[src/rtl/bitinfo_xtasks_parser_pkg.sv]
// Shared definitions for the bitinfo accelerator-table parser: schedule-data
// field layout, error codes, FSM state and field-phase encodings.
package OmpSsManager;

    // Schedule-data word: {ACCID[47:40], COUNT[39:32], TASK_TYPE[31:0]}
    localparam int SCHED_TASKTYPE_BITS    = 32;
    localparam int SCHED_DATA_TASKTYPE_L  = 0;
    localparam int SCHED_DATA_COUNT_L     = 32;
    localparam int SCHED_DATA_COUNT_BITS  = 8;
    localparam int SCHED_DATA_ACCID_L     = 40;
    localparam int SCHED_DATA_ACCID_BITS  = 8;

    localparam logic [31:0] BITINFO_TERMINATOR = 32'hFFFF_FFFF;
    localparam logic [7:0]  ASCII_ZERO         = 8'h30;
    localparam logic [7:0]  ASCII_NINE         = 8'h39;

    typedef enum logic [1:0] {
        ERR_BAD_CHAR       = 2'd0,
        ERR_TOO_MANY_TYPES = 2'd1,
        ERR_TOO_MANY_ACCS  = 2'd2,
        ERR_ZERO_ACCS      = 2'd3
    } err_code_e;

    typedef enum logic [3:0] {
        ST_IDLE,
        ST_FETCH,
        ST_WAIT,
        ST_PARSE_TYPE,
        ST_PARSE_CNT,
        ST_CHECK_END,
        ST_WRITE,
        ST_DONE,
        ST_ERR
    } parse_state_e;

    // Which part of an entry the word in flight belongs to.
    typedef enum logic [1:0] {
        FLD_HEAD,
        FLD_TYPE,
        FLD_CNT
    } field_e;

    function automatic logic is_ascii_digit(input logic [7:0] c);
        return (c >= ASCII_ZERO) && (c <= ASCII_NINE);
    endfunction

endpackage

[src/rtl/bitinfo_xtasks_parser_digit_acc.sv]
// Decimal accumulator step: acc*10 + digit and ASCII digit check, purely combinational.
// Zero latency; no flow control, the caller decides when to commit acc_o.
module bitinfo_digit_acc
    import OmpSsManager::*;
#(
    parameter int WIDTH = 64
) (
    input  logic [WIDTH-1:0] acc_i,
    input  logic [7:0]       char_i,
    output logic [WIDTH-1:0] acc_o,
    output logic             ok_o
);

    logic [7:0] digit;

    assign digit = char_i - ASCII_ZERO;
    assign ok_o  = is_ascii_digit(char_i);
    // Multiply by ten as shift-add keeps this a single adder tree.
    assign acc_o = (acc_i << 3) + (acc_i << 1) + WIDTH'(digit);

endmodule

[src/rtl/bitinfo_xtasks_parser.sv]
// Walks the ASCII bitinfo accelerator table and fills the scheduler type memory.
// One word read per FETCH with RD_LAT wait; one char per cycle; no backpressure on either port.
module bitinfo_xtasks_parser
    import OmpSsManager::*;
#(
    parameter int MAX_ACCS        = 16,
    parameter int MAX_ACC_TYPES   = 16,
    parameter int ACC_TYPE_BITS   = $clog2(MAX_ACC_TYPES),
    parameter int SCHED_DATA_BITS = 48,
    parameter int TYPE_DIGITS     = 19,
    parameter int NUM_DIGITS      = 3,
    parameter int HDR_WORDS       = 9,
    parameter int SKIP_WORDS      = 9,
    parameter int RD_LAT          = 1,
    parameter int AUTO_START      = 1
) (
    input  logic                        clk,
    input  logic                        rstn,
    input  logic                        start,
    output logic                        busy,
    output logic                        done,
    output logic                        error,
    output logic [1:0]                  err_code,
    output logic [ACC_TYPE_BITS:0]      num_types,
    output logic [$clog2(MAX_ACCS):0]   num_accs,
    output logic [31:0]                 bitinfo_addr,
    output logic                        bitinfo_en,
    input  logic [31:0]                 bitinfo_dout,
    output logic [ACC_TYPE_BITS-1:0]    scheduleData_portA_addr,
    output logic                        scheduleData_portA_en,
    output logic [SCHED_DATA_BITS-1:0]  scheduleData_portA_din
);

    localparam int NA_BITS   = $clog2(MAX_ACCS) + 1;
    localparam int CNT_BITS  = $clog2(10**NUM_DIGITS);
    localparam int MAX_DIGS  = (TYPE_DIGITS > NUM_DIGITS) ? TYPE_DIGITS : NUM_DIGITS;
    localparam int DIG_BITS  = $clog2(MAX_DIGS + 1);
    localparam int LAT_BITS  = $clog2(RD_LAT + 1);

    localparam logic [DIG_BITS-1:0]      TYPE_LAST  = DIG_BITS'(TYPE_DIGITS - 1);
    localparam logic [DIG_BITS-1:0]      CNT_LAST   = DIG_BITS'(NUM_DIGITS - 1);
    localparam logic [ACC_TYPE_BITS:0]   TYPES_FULL = (ACC_TYPE_BITS+1)'(MAX_ACC_TYPES);
    localparam logic [LAT_BITS-1:0]      LAT_INIT   = LAT_BITS'(RD_LAT - 1);

    parse_state_e                state_q;
    field_e                      fld_q;
    err_code_e                   err_code_q;
    logic [29:0]                 ptr_q;
    logic [31:0]                 word_q;
    logic [1:0]                  byte_q;
    logic [DIG_BITS-1:0]         dig_q;
    logic [LAT_BITS-1:0]         lat_q;
    logic [63:0]                 type_acc_q;
    logic [CNT_BITS-1:0]         cnt_acc_q;
    logic [ACC_TYPE_BITS:0]      num_types_q;
    logic [NA_BITS-1:0]          num_accs_q;
    logic                        busy_q;
    logic                        done_q;
    logic                        error_q;
    logic                        en_q;
    logic                        auto_q;
    logic                        sched_en_q;
    logic [ACC_TYPE_BITS-1:0]    sched_addr_q;
    logic [SCHED_DATA_BITS-1:0]  sched_din_q;
    logic [SCHED_DATA_BITS-1:0]  sched_din_d;

    logic [7:0]          cur_char;
    logic [63:0]         type_acc_nxt;
    logic [CNT_BITS-1:0] cnt_acc_nxt;
    logic                type_ok;
    logic                cnt_ok;
    logic [31:0]         accs_sum;

    assign cur_char = word_q[{byte_q, 3'b000} +: 8];
    assign accs_sum = 32'(num_accs_q) + 32'(cnt_acc_q);

    bitinfo_digit_acc #(.WIDTH(64)) u_type_acc (
        .acc_i  (type_acc_q),
        .char_i (cur_char),
        .acc_o  (type_acc_nxt),
        .ok_o   (type_ok)
    );

    bitinfo_digit_acc #(.WIDTH(CNT_BITS)) u_cnt_acc (
        .acc_i  (cnt_acc_q),
        .char_i (cur_char),
        .acc_o  (cnt_acc_nxt),
        .ok_o   (cnt_ok)
    );

    always_comb begin
        sched_din_d = '0;
        sched_din_d[SCHED_DATA_ACCID_L +: SCHED_DATA_ACCID_BITS]   = SCHED_DATA_ACCID_BITS'(num_accs_q);
        sched_din_d[SCHED_DATA_COUNT_L +: SCHED_DATA_COUNT_BITS]   = SCHED_DATA_COUNT_BITS'(cnt_acc_q - 1'b1);
        sched_din_d[SCHED_DATA_TASKTYPE_L +: SCHED_TASKTYPE_BITS]  = type_acc_q[SCHED_TASKTYPE_BITS-1:0];
    end

    always_ff @(posedge clk or negedge rstn) begin
        if (!rstn) begin
            state_q      <= ST_IDLE;
            fld_q        <= FLD_HEAD;
            err_code_q   <= ERR_BAD_CHAR;
            ptr_q        <= '0;
            word_q       <= '0;
            byte_q       <= '0;
            dig_q        <= '0;
            lat_q        <= '0;
            type_acc_q   <= '0;
            cnt_acc_q    <= '0;
            num_types_q  <= '0;
            num_accs_q   <= '0;
            busy_q       <= 1'b0;
            done_q       <= 1'b0;
            error_q      <= 1'b0;
            en_q         <= 1'b0;
            auto_q       <= (AUTO_START != 0);
            sched_en_q   <= 1'b0;
            sched_addr_q <= '0;
            sched_din_q  <= '0;
        end else begin
            en_q       <= 1'b0;
            sched_en_q <= 1'b0;
            case (state_q)
                ST_IDLE, ST_DONE, ST_ERR: begin
                    if (start || auto_q) begin
                        auto_q      <= 1'b0;
                        done_q      <= 1'b0;
                        error_q     <= 1'b0;
                        err_code_q  <= ERR_BAD_CHAR;
                        num_types_q <= '0;
                        num_accs_q  <= '0;
                        ptr_q       <= 30'(HDR_WORDS);
                        fld_q       <= FLD_HEAD;
                        byte_q      <= '0;
                        dig_q       <= '0;
                        type_acc_q  <= '0;
                        cnt_acc_q   <= '0;
                        busy_q      <= 1'b1;
                        en_q        <= 1'b1;
                        state_q     <= ST_FETCH;
                    end
                end
                ST_FETCH: begin
                    lat_q   <= LAT_INIT;
                    state_q <= ST_WAIT;
                end
                ST_WAIT: begin
                    if (lat_q == '0) begin
                        word_q <= bitinfo_dout;
                        ptr_q  <= ptr_q + 30'd1;
                        byte_q <= '0;
                        case (fld_q)
                            FLD_HEAD: state_q <= ST_CHECK_END;
                            FLD_TYPE: state_q <= ST_PARSE_TYPE;
                            default:  state_q <= ST_PARSE_CNT;
                        endcase
                    end else begin
                        lat_q <= lat_q - 1'b1;
                    end
                end
                ST_PARSE_TYPE: begin
                    if (!type_ok) begin
                        err_code_q <= ERR_BAD_CHAR;
                        error_q    <= 1'b1;
                        busy_q     <= 1'b0;
                        state_q    <= ST_ERR;
                    end else begin
                        type_acc_q <= type_acc_nxt;
                        // Count field always starts on a fresh word.
                        if (dig_q == TYPE_LAST) begin
                            dig_q   <= '0;
                            fld_q   <= FLD_CNT;
                            en_q    <= 1'b1;
                            state_q <= ST_FETCH;
                        end else begin
                            dig_q <= dig_q + 1'b1;
                            if (byte_q == 2'd3) begin
                                en_q    <= 1'b1;
                                state_q <= ST_FETCH;
                            end else begin
                                byte_q <= byte_q + 1'b1;
                            end
                        end
                    end
                end
                ST_PARSE_CNT: begin
                    if (!cnt_ok) begin
                        err_code_q <= ERR_BAD_CHAR;
                        error_q    <= 1'b1;
                        busy_q     <= 1'b0;
                        state_q    <= ST_ERR;
                    end else begin
                        cnt_acc_q <= cnt_acc_nxt;
                        if (dig_q == CNT_LAST) begin
                            dig_q   <= '0;
                            state_q <= ST_CHECK_END;
                        end else begin
                            dig_q <= dig_q + 1'b1;
                            if (byte_q == 2'd3) begin
                                en_q    <= 1'b1;
                                state_q <= ST_FETCH;
                            end else begin
                                byte_q <= byte_q + 1'b1;
                            end
                        end
                    end
                end
                ST_CHECK_END: begin
                    if (fld_q == FLD_HEAD) begin
                        if (word_q == BITINFO_TERMINATOR) begin
                            done_q  <= 1'b1;
                            busy_q  <= 1'b0;
                            state_q <= ST_DONE;
                        end else if (num_types_q == TYPES_FULL) begin
                            err_code_q <= ERR_TOO_MANY_TYPES;
                            error_q    <= 1'b1;
                            busy_q     <= 1'b0;
                            state_q    <= ST_ERR;
                        end else begin
                            fld_q   <= FLD_TYPE;
                            state_q <= ST_PARSE_TYPE;
                        end
                    end else if (cnt_acc_q == '0) begin
                        err_code_q <= ERR_ZERO_ACCS;
                        error_q    <= 1'b1;
                        busy_q     <= 1'b0;
                        state_q    <= ST_ERR;
                    end else if (accs_sum > 32'(MAX_ACCS)) begin
                        err_code_q <= ERR_TOO_MANY_ACCS;
                        error_q    <= 1'b1;
                        busy_q     <= 1'b0;
                        state_q    <= ST_ERR;
                    end else begin
                        sched_en_q   <= 1'b1;
                        sched_addr_q <= num_types_q[ACC_TYPE_BITS-1:0];
                        sched_din_q  <= sched_din_d;
                        state_q      <= ST_WRITE;
                    end
                end
                ST_WRITE: begin
                    num_types_q <= num_types_q + 1'b1;
                    num_accs_q  <= num_accs_q + NA_BITS'(cnt_acc_q);
                    ptr_q       <= ptr_q + 30'(SKIP_WORDS);
                    fld_q       <= FLD_HEAD;
                    byte_q      <= '0;
                    dig_q       <= '0;
                    type_acc_q  <= '0;
                    cnt_acc_q   <= '0;
                    en_q        <= 1'b1;
                    state_q     <= ST_FETCH;
                end
                default: begin
                    busy_q  <= 1'b0;
                    state_q <= ST_IDLE;
                end
            endcase
        end
    end

    assign busy                    = busy_q;
    assign done                    = done_q;
    assign error                   = error_q;
    assign err_code                = err_code_q;
    assign num_types               = num_types_q;
    assign num_accs                = num_accs_q;
    assign bitinfo_addr            = {ptr_q, 2'b00};
    assign bitinfo_en              = en_q;
    assign scheduleData_portA_addr = sched_addr_q;
    assign scheduleData_portA_en   = sched_en_q;
    assign scheduleData_portA_din  = sched_din_q;

endmodule

[config.mk]
export PLATFORM = asap7
export DESIGN_NAME = bitinfo_xtasks_parser
export DESIGN_NICKNAME = d
export VERILOG_FILES = /design/src/rtl/bitinfo_xtasks_parser_pkg.sv /design/src/rtl/bitinfo_xtasks_parser_digit_acc.sv /design/src/rtl/bitinfo_xtasks_parser.sv
export SDC_FILE = /design/constraint.sdc
export NUM_CORES = 1
export LEC_CHECK = 0
export ABC_AREA = 1
export BUFFER_PORTS_ARGS = -buffer_cell BUFx2_ASAP7_75t_R
export CORE_UTILIZATION = 45
export CORNER = BC
export CTS_CLUSTER_DIAMETER = 30
export DETAILED_ROUTE_END_ITERATION = 8
export MAX_ROUTING_LAYER = M5
export PLACE_DENSITY = 0.65
export SYNTH_ARGS = -nofsm -noshare
export SYNTH_HDL_FRONTEND = slang
export SYNTH_SLANG_ARGS = --single-unit
[constraint.sdc]
# times in ps, capacitances in fF
create_clock -name clk -period 680 [get_ports clk]
set_clock_uncertainty 20 [all_clocks]
set_input_delay 34 -clock clk [delete_from_list [all_inputs] [get_ports clk]]
set_output_delay 34 -clock clk [all_outputs]
set_load 1 [all_outputs]
==> results of run 1 <==
==> where the power goes <==
group | total, mW | internal [mW] | leakage (nW) | switching (mW)
registers | 0.465 | 0.389 | 19.0 | 0.0758
logic | 1.04 | 0.435 | 93.0 | 0.602
clock network | 0.341 | 0.169 | 4.56 | 0.172
==> state kept, by name (all words and copies together), names as in the netlist, 2 cells and up <==
signal                   cells
num_types                    5
state_q                      4
scheduleData_portA_addr      4
ptr_q                       30
fld_q                        2
word_q                      32
scheduleData_portA_din      45
dig_q                        5
cnt_acc_q                   10
byte_q                       2
err_code                     2
num_accs                     5
type_acc_q                  32
==> cells by family (layout without fill, tap and decap cells) <==
logic type | after synthesis | in the layout | share of synthesized area, %
XOR/XNOR | 68 | 68 | 5.97
AO/OA/AOI/OAI | 373 | 373 | 21.2
adder cells (fa/ha/maj) | 23 | 23 | 2.53
buffers and inverters | 329 | 566 | 9.28
flip-flops | 184 | 184 | 38.1
AND/OR/NAND/NOR | 456 | 456 | 22.8
other | 2 | 189 | 0.0478
==> per-stage QoR <==
step	setup WS [ps]	util [%]	instances	hold WS (ps)	power, mW
after detailed placement	173	49.8	1838	18.4	1.44
after floorplan	234	-	1622	-11.8	1.34
final	169	53.8	2007	6.89	1.84
after CTS	162	53.8	2007	1.19	1.85
after global routing	153	53.8	2007	3.74	1.92
after global placement	178	49.8	1838	18.3	1.43
==> worst paths after layout <==
kind                                            startpoint                         end  slack [ps]  depth (start not counted)
worst max-delay path                             byte_q[1]                cnt_acc_q[9]         169                         14
worst min-delay path                                 start                  state_q[3]           7                          6
worst max register to register                   byte_q[1]                cnt_acc_q[9]         169                         14
worst min register to register  scheduleData_portA_din[33]  scheduleData_portA_din[33]          18                          1
max in group asynchronous                             rstn                    ptr_q[3]         521                          6
min in group asynchronous                             rstn                      auto_q          12                          6
==> placed cells by master (no fill, tap or decap), drive strengths merged, types with 2 or more instances in the layout <==
cell,netlist,final
OR4,2,2
AND3,91,91
AO32,21,21
NOR3,2,2
AO221,5,5
TIEHI,1,184
NAND2,70,70
AND2,106,106
XOR2,61,61
XNOR2,7,7
AND5,8,8
FA,22,22
OR5,4,4
AOI21,40,40
CKINVDC,0,4
AO22,9,9
BUF,68,293
NAND3,8,8
OAI22,7,7
OR3,2,2
AOI22,5,5
AO21,179,179
AND4,9,9
TIELO,1,5
INV,261,269
NOR2,143,143
OA21,29,29
OAI21,74,74
AOI221,3,3
OR2,11,11
DFFASRHQN,184,184
==> area by class of cell <==
| type | instances | area share [%] |
|---|---|---|
| clock buffer | 20 | 1.76 |
| clock inverter | 12 | 0.972 |
| inverter | 261 | 5.33 |
| multi-input combinational | 920 | 44.5 |
| sequential | 184 | 32.3 |
| tap | 148 | 2.00 |
| tie | 189 | 3.83 |
| timing repair buffer | 273 | 9.30 |
==> layer usage <==
| metal | vias up | track usage, % | part of all wire, % |
|---|---|---|---|
| M4 | 111 | 2.16 | 6.1 |
| M7 | - | - | 0 |
| M1 | 5190 | - | - |
| M5 | 0 | 2.67 | 3.0 |
| M6 | 0 | - | 0 |
| M2 | 7465 | 22.0 | 38 |
| M3 | 569 | 21.5 | 53 |
==> repair_timing <==
item                                   CTS  global route
resized for setup                        0             0
endpoints found under the hold margin  108             0
hold buffers                           137             0
==> tightest hold or removal path, stage by stage <==
cell and delay (ps):
BUFx2_ASAP7_75t_R 10, BUFx2_ASAP7_75t_R 13, INVx1_ASAP7_75t_R 5, AND3x1_ASAP7_75t_R 24, NAND2x1_ASAP7_75t_R 13, OAI21x1_ASAP7_75t_R 6
==> qor.json, run 1 <==
{
  "yosysUniqueCellTypes": 43,
  "synth_async_sr_flop_share_pct": 100,
  "hold_class": "in -> reg",
  "proportion_of_layout_cells_with_a_drive_suffix_above_1_pct": 28.8,
  "worstPathCellList": "NOR2x1 > AO221x1 > FAx1 > FAx1 > INVx1 > FAx1 > FAx1 > FAx1 > FAx1 > FAx1 > XNOR2x2 > AOI21x1 > OA21x2 > AO21x1",
  "synth.cells.most_frequent": "INVx1_ASAP7_75t_R (256), DFFASRHQNx1_ASAP7_75t_R (184), AO21x1_ASAP7_75t_R (177)",
  "layout-area-overhead-vs-synth_pct": 18.1,
  "hold_violations_final": 0,
  "grt_start_max_net_pins": 68,
  "critPathMaxFanout": 13,
  "drv.max_cap_violation_count": 0,
  "postSynth.topFlopCell": "DFFASRHQNx1_ASAP7_75t_R",
  "drt-initial-drc-count": 265,
  "max_slew.worst_pin.slew_ps": 271,
  "critPathLaunchType": "flip-flop",
  "floorplan.die.height_um": 22.2,
  "maxSlewViolCount": 0,
  "finalSetupViolCount": 0,
  "die_area_sq_um": 491,
  "timing.final.crit_period_ps": 511,
  "setup_total_negative_slack_ps": 0,
  "detailedPlacementHpwl_um": 2910,
  "status": "finished clean",
  "antenna_left": 0,
  "wl_m3_um": 2080,
  "cts_h_tree_depth": 4,
  "tritoncts": "done",
  "finish.net_count": 1903,
  "fillers": 2199,
  "timing.max_slew.rel_slack_pct": 15.2,
  "power_leakage_nw": 117,
  "synth.most_common_cell": "INVx1_ASAP7_75t_R",
  "ys_seq_area_share_pct": 38.1,
  "clk_transition_reported_paths_ps": 14,
  "syn-cell-area_sq_um": 183,
  "critical_path_arrival_ps": 543,
  "finalInstanceArea_sq_um": 216,
  "post-cts-setup-buffers": 0,
  "globalRouteOverflowTotal": 0,
  "setup_repair_after_global_routing_missed_its_margin": "no",
  "route.final.wire_length_um": 3910,
  "globalRouteTotalUtil_pct": 12.9,
  "vias_per_cell": 6.64,
  "io_buffer_count": 130,
  "worstSetupEndpointType": "flip-flop",
  "post_synth_main_area_contributors": "DFFASRHQNx1_ASAP7_75t_R (38%), AO21x1_ASAP7_75t_R (8.5%), NOR2x1_ASAP7_75t_R (6.7%)",
  "ctsRootBufferMaster": "BUFx4_ASAP7_75t_R",
  "grt_pass1_vias": 12600,
  "wl_per_cell_um": 1.95,
  "worstPathRequired_ps": 712,
  "detail_route_m4_wl_um": 240,
  "crit_top_cell": "FAx1_ASAP7_75t_R",
  "clockBufferDepth": 2,
  "std_cell_rows": 74,
  "crit_path_max_incr_delay_ps": 90,
  "grt_pass1_wl_um": 6230,
  "criticalPathCategory": "reg -> reg",
  "cpMaxStageDelayCell": "DFFASRHQNx1_ASAP7_75t_R",
  "num_antenna_cells": 0,
  "synth_area_leader": "DFFASRHQNx1_ASAP7_75t_R",
  "die_width_um": 22.2,
  "route.detailed.drc": 0,
  "route.vias.total": 13300,
  "peakVddDrop_mv": 3.30,
  "drt_first_pass_iters": 6,
  "detail_route.wirelength.m2_um": 1470,
  "place.gp.congestion": 0.635,
  "post_synth_top_area_share_pct": 38.1,
  "pwr_density_cell_nw_per_um2": 8530,
  "pin_count": 136,
  "cp_num_buf_inv": 1,
  "initial_utilization_pct": 45.6,
  "synthesis_warnings": 1,
  "multi_input_area_sq_um": 96.1,
  "cts_inserted_buffers": 17,
  "cts.sink_count": 184,
  "postSynthCellCount": 1435,
  "regArea_sq_um": 69.8,
  "dpl_cell_area_sq_um": 200,
  "core_area_sq_um": 401,
  "yosys_register_bits": 184,
  "syn_avg_cell_area_sq_um": 0.127,
  "period_share_pct": 75.1,
  "clk_latency_ps": 68,
  "timing.critical_path.max_delay_family": "adder cells",
  "fmaxAchievable_ghz": 1.96
}
Power figures use the tool's default switching activity.
==> inputs of run 2 (changes only) <==
==> constraint.sdc (replaced) <==
# times in ps, capacitances in fF
create_clock -name clk -period 535 [get_ports clk]
set_clock_uncertainty 20 [all_clocks]
set_input_delay 26.75 -clock clk [delete_from_list [all_inputs] [get_ports clk]]
set_output_delay 26.75 -clock clk [all_outputs]
set_load 1 [all_outputs]
==> qor.json, run 2 (synthesis results as in run 1) <==
{
  "io_buffer_count": {"value": 130, "change": "unchanged"},
  "peakVddDrop": {"value": 3.80, "unit": "mV", "change": "+15%"},
  "die_width": {"value": 22.2, "unit": "um", "change": "unchanged"},
  "timing.critical_path.max_delay_family": "adder cells",
  "critical_path_arrival": {"value": 515, "unit": "ps", "change": "-28 ps"},
  "dpl_cell_area": {"value": 200, "unit": "sq um", "change": "+0.15%"},
  "worst-r2r-cell-count": {"value": 15, "change": "+1"},
  "antenna_left": {"value": 0, "change": "unchanged"},
  "maxSlewViolCount": {"value": 0, "change": "unchanged"},
  "cts_h_tree_depth": {"value": 4, "change": "unchanged"},
  "clk_transition_reported_paths": {"value": 14, "unit": "ps", "change": "about the same"},
  "layout-area-overhead-vs-synth_pct": 17.9,
  "max_slew.worst_pin.slew": {"value": 205, "unit": "ps", "change": "-66.2 ps"},
  "mostFrequentLayoutCells": "BUFx2_ASAP7_75t_R (265), INVx1_ASAP7_75t_R (256), DFFASRHQNx1_ASAP7_75t_R (184), TIEHIx1_ASAP7_75t_R (184), AO21x1_ASAP7_75t_R (177)",
  "route.detailed.drc": {"value": 0, "change": "unchanged"},
  "finish.net_count": {"value": 1903, "change": "unchanged"},
  "fmaxAchievable": {"value": 2.06, "unit": "GHz", "change": "+5.4%"},
  "finalInstanceArea": {"value": 216, "unit": "sq um", "change": "-0.18%"},
  "post_cts_resize_count": {"value": 0, "change": "unchanged"},
  "timing.final.crit_period": {"value": 485, "unit": "ps", "change": "-26.0 ps"},
  "num_antenna_cells": {"value": 0, "change": "unchanged"},
  "cts.sink_count": {"value": 184, "change": "unchanged"},
  "detailedPlacementHpwl": {"value": 2910, "unit": "um", "change": "-0.19%"},
  "wl_m3": {"value": 2050, "unit": "um", "change": "-1.3%"},
  "final_common_cell": "BUFx2_ASAP7_75t_R",
  "vias_per_cell": {"value": 6.69, "change": "+0.67%"},
  "worstPathRequired": {"value": 565, "unit": "ps", "change": "-147 ps"},
  "tritoncts": "done",
  "hold_class": "in -> async",
  "detail_route.wirelength.m2": {"value": 1440, "unit": "um", "change": "-1.9%"},
  "std_cell_rows": {"value": 74, "change": "unchanged"},
  "place.gp.congestion": {"value": 0.622, "change": "-2.0%"},
  "criticalPathCategory": "reg -> reg",
  "crit_top_cell": "FAx1_ASAP7_75t_R",
  "finish.cell_count_without_fillers": {"value": 2005, "change": "-0.10%"},
  "cts_inserted_buffers": {"value": 17, "change": "unchanged"},
  "grt_start_max_net_pins": {"value": 79, "change": "+16%"},
  "globalRouteOverflowTotal": {"value": 0, "change": "unchanged"},
  "timing.max_slew.rel_slack": {"value": 35.9, "unit": "%", "change": "+21 points"},
  "critPathMaxFanout": {"value": 14, "change": "+1"},
  "die_area": {"value": 491, "unit": "sq um", "change": "unchanged"},
  "drt_first_pass_iters": {"value": 4, "change": "-2"},
  "pin_count": {"value": 136, "change": "unchanged"},
  "worst-path-stages": {"value": 15, "change": "+1"},
  "crit_path_max_incr_delay": {"value": 55, "unit": "ps", "change": "-35 ps"},
  "dp.cells": {"value": 1840, "change": "+0.11%"},
  "hold_violations_final": {"value": 5, "change": "+5"},
  "route.final.wire_length": {"value": 3890, "unit": "um", "change": "-0.49%"},
  "critPathLaunchType": "flip-flop",
  "pwr_density_cell": {"value": 10900, "unit": "nW/um^2", "change": "+28%"},
  "wl_per_cell": {"value": 1.94, "unit": "um", "change": "-0.39%"},
  "drv.max_cap_violation_count": {"value": 0, "change": "unchanged"},
  "clk_latency": {"value": 68, "unit": "ps", "change": "about the same"},
  "fin_worst_hold_slack": {"value": -1.50, "unit": "ps", "change": "-8.39 ps"},
  "power_leakage": {"value": 117, "unit": "nW", "change": "+0.46%"},
  "max_ffs_per_register": {"value": 45, "change": "unchanged"},
  "route.vias.total": {"value": 13400, "change": "+0.57%"},
  "ctsRootBufferMaster": "BUFx4_ASAP7_75t_R",
  "initial_utilization": {"value": 45.6, "unit": "%", "change": "unchanged"},
  "status": "finished, violations left",
  "total_power": {"value": 2.36, "unit": "mW", "change": "+28%"},
  "clockBufferDepth": {"value": 2, "change": "unchanged"},
  "floorplan.die.height": {"value": 22.2, "unit": "um", "change": "unchanged"},
  "detail_route_m4_wl": {"value": 283, "unit": "um", "change": "+18%"},
  "globalRouteTotalUtil": {"value": 12.8, "unit": "%", "change": "-0.19 points"},
  "setup_repair_after_global_routing_missed_its_margin": "no",
  "grt_pass1_wl": {"value": 6150, "unit": "um", "change": "-1.4%"},
  "grt_pass1_vias": {"value": 12600, "change": "-0.44%"},
  "period_share": {"value": 90.6, "unit": "%", "change": "+15 points"},
  "drt-initial-drc-count": {"value": 273, "change": "+3.0%"},
  "failed_checks": "negative hold slack",
  "worstSetupEndpointType": "flip-flop",
  "setup_total_negative_slack": {"value": 0, "unit": "ps", "change": "unchanged"},
  "core_area": {"value": 401, "unit": "sq um", "change": "unchanged"},
  "worstPathCellList": "INVx2 > NOR2x1 > AO221x1 > FAx1 > FAx1 > INVx1 > FAx1 > FAx1 > FAx1 > FAx1 > FAx1 > XNOR2x2 > AOI21x1 > OA21x2 > AO21x1",
  "finalSetupViolCount": {"value": 0, "change": "unchanged"},
  "cpMaxStageDelayCell": "FAx1_ASAP7_75t_R",
  "cp_num_buf_inv": {"value": 2, "change": "+1"},
  "proportion_of_layout_cells_with_a_drive_suffix_above_1": {"value": 28.8, "unit": "%", "change": "-0.077 points"}
}
run 2: cell types whose count changed in the layout (fill, tap and decap cells not counted):
cell / previous run / this run
BUFx12_ASAP7_75t_R: 0 / 3
BUFx2_ASAP7_75t_R: 267 / 265
BUFx6f_ASAP7_75t_R: 1 / 3
CKINVDCx5p33_ASAP7_75t_R: 2 / 1
CKINVDCx6p67_ASAP7_75t_R: 2 / 0
INVx3_ASAP7_75t_R: 2 / 3
INVx4_ASAP7_75t_R: 2 / 1
INVx5_ASAP7_75t_R: 5 / 3
run 2: repair_timing:
| item | 4_1_cts | 5_1_grt |
|---|---|---|
| hold endpoints to repair | 93 | 0 |
| setup buffers | 0 | 0 |
| hold buffers | 135 | 0 |
run 2: through the flow:
stage               utilization [%]  worst slack [ps]
CTS                            53.7              45.9
detailed placement             49.9              55.1
floorplan                         -              89.3
global route                   53.7              42.2
global placement               49.9              63.1
finish                         53.7              50.2
run 2: worst paths after layout:
kind	start	end	slack, ps
worst min register to register	scheduleData_portA_din[33]	scheduleData_portA_din[33]	18
max in group asynchronous	rstn	auto_q	379
worst max-delay path	byte_q[0]	cnt_acc_q[9]	50
worst max register to register	byte_q[0]	cnt_acc_q[9]	50
worst min-delay path	rstn	scheduleData_portA_din[36]	-2
min in group clk	bitinfo_dout[31]	word_q[31]	10
run 2: worst min-delay path: stages:
cell and delay [ps]:
BUFx2_ASAP7_75t_R 10, BUFx2_ASAP7_75t_R 11, BUFx2_ASAP7_75t_R 11, BUFx4_ASAP7_75t_R 19, BUFx6f_ASAP7_75t_R 32
run 2: area by class of cell:
type / count / area, sq um
flip-flops and latches: 184 / 69.8
repair buffers: 273 / 20.2
fillers: 2240 / 186
clock inverters: 7 / 0.860
tie cells: 189 / 8.27
well taps: 148 / 4.32
clock buffers: 23 / 4.49
inverters: 261 / 11.5
multi-input cells: 920 / 96.1
run 2: power by group:
part           switching (mW)  internal (mW)  total [mW]
logic                   0.766          0.556        1.32
clock network           0.202          0.242       0.445
registers              0.0973          0.494       0.592
run 2: metal layers:
metal / GRT usage, % / part of all wire (%) / vias up
M1: - / - / 5190
M2: 21.2 / 37 / 7508
M3: 21.4 / 53 / 597
M4: 2.25 / 7.3 / 116
M5: 2.65 / 2.9 / 0
M6: - / 0 / 0
M7: - / 0 / -
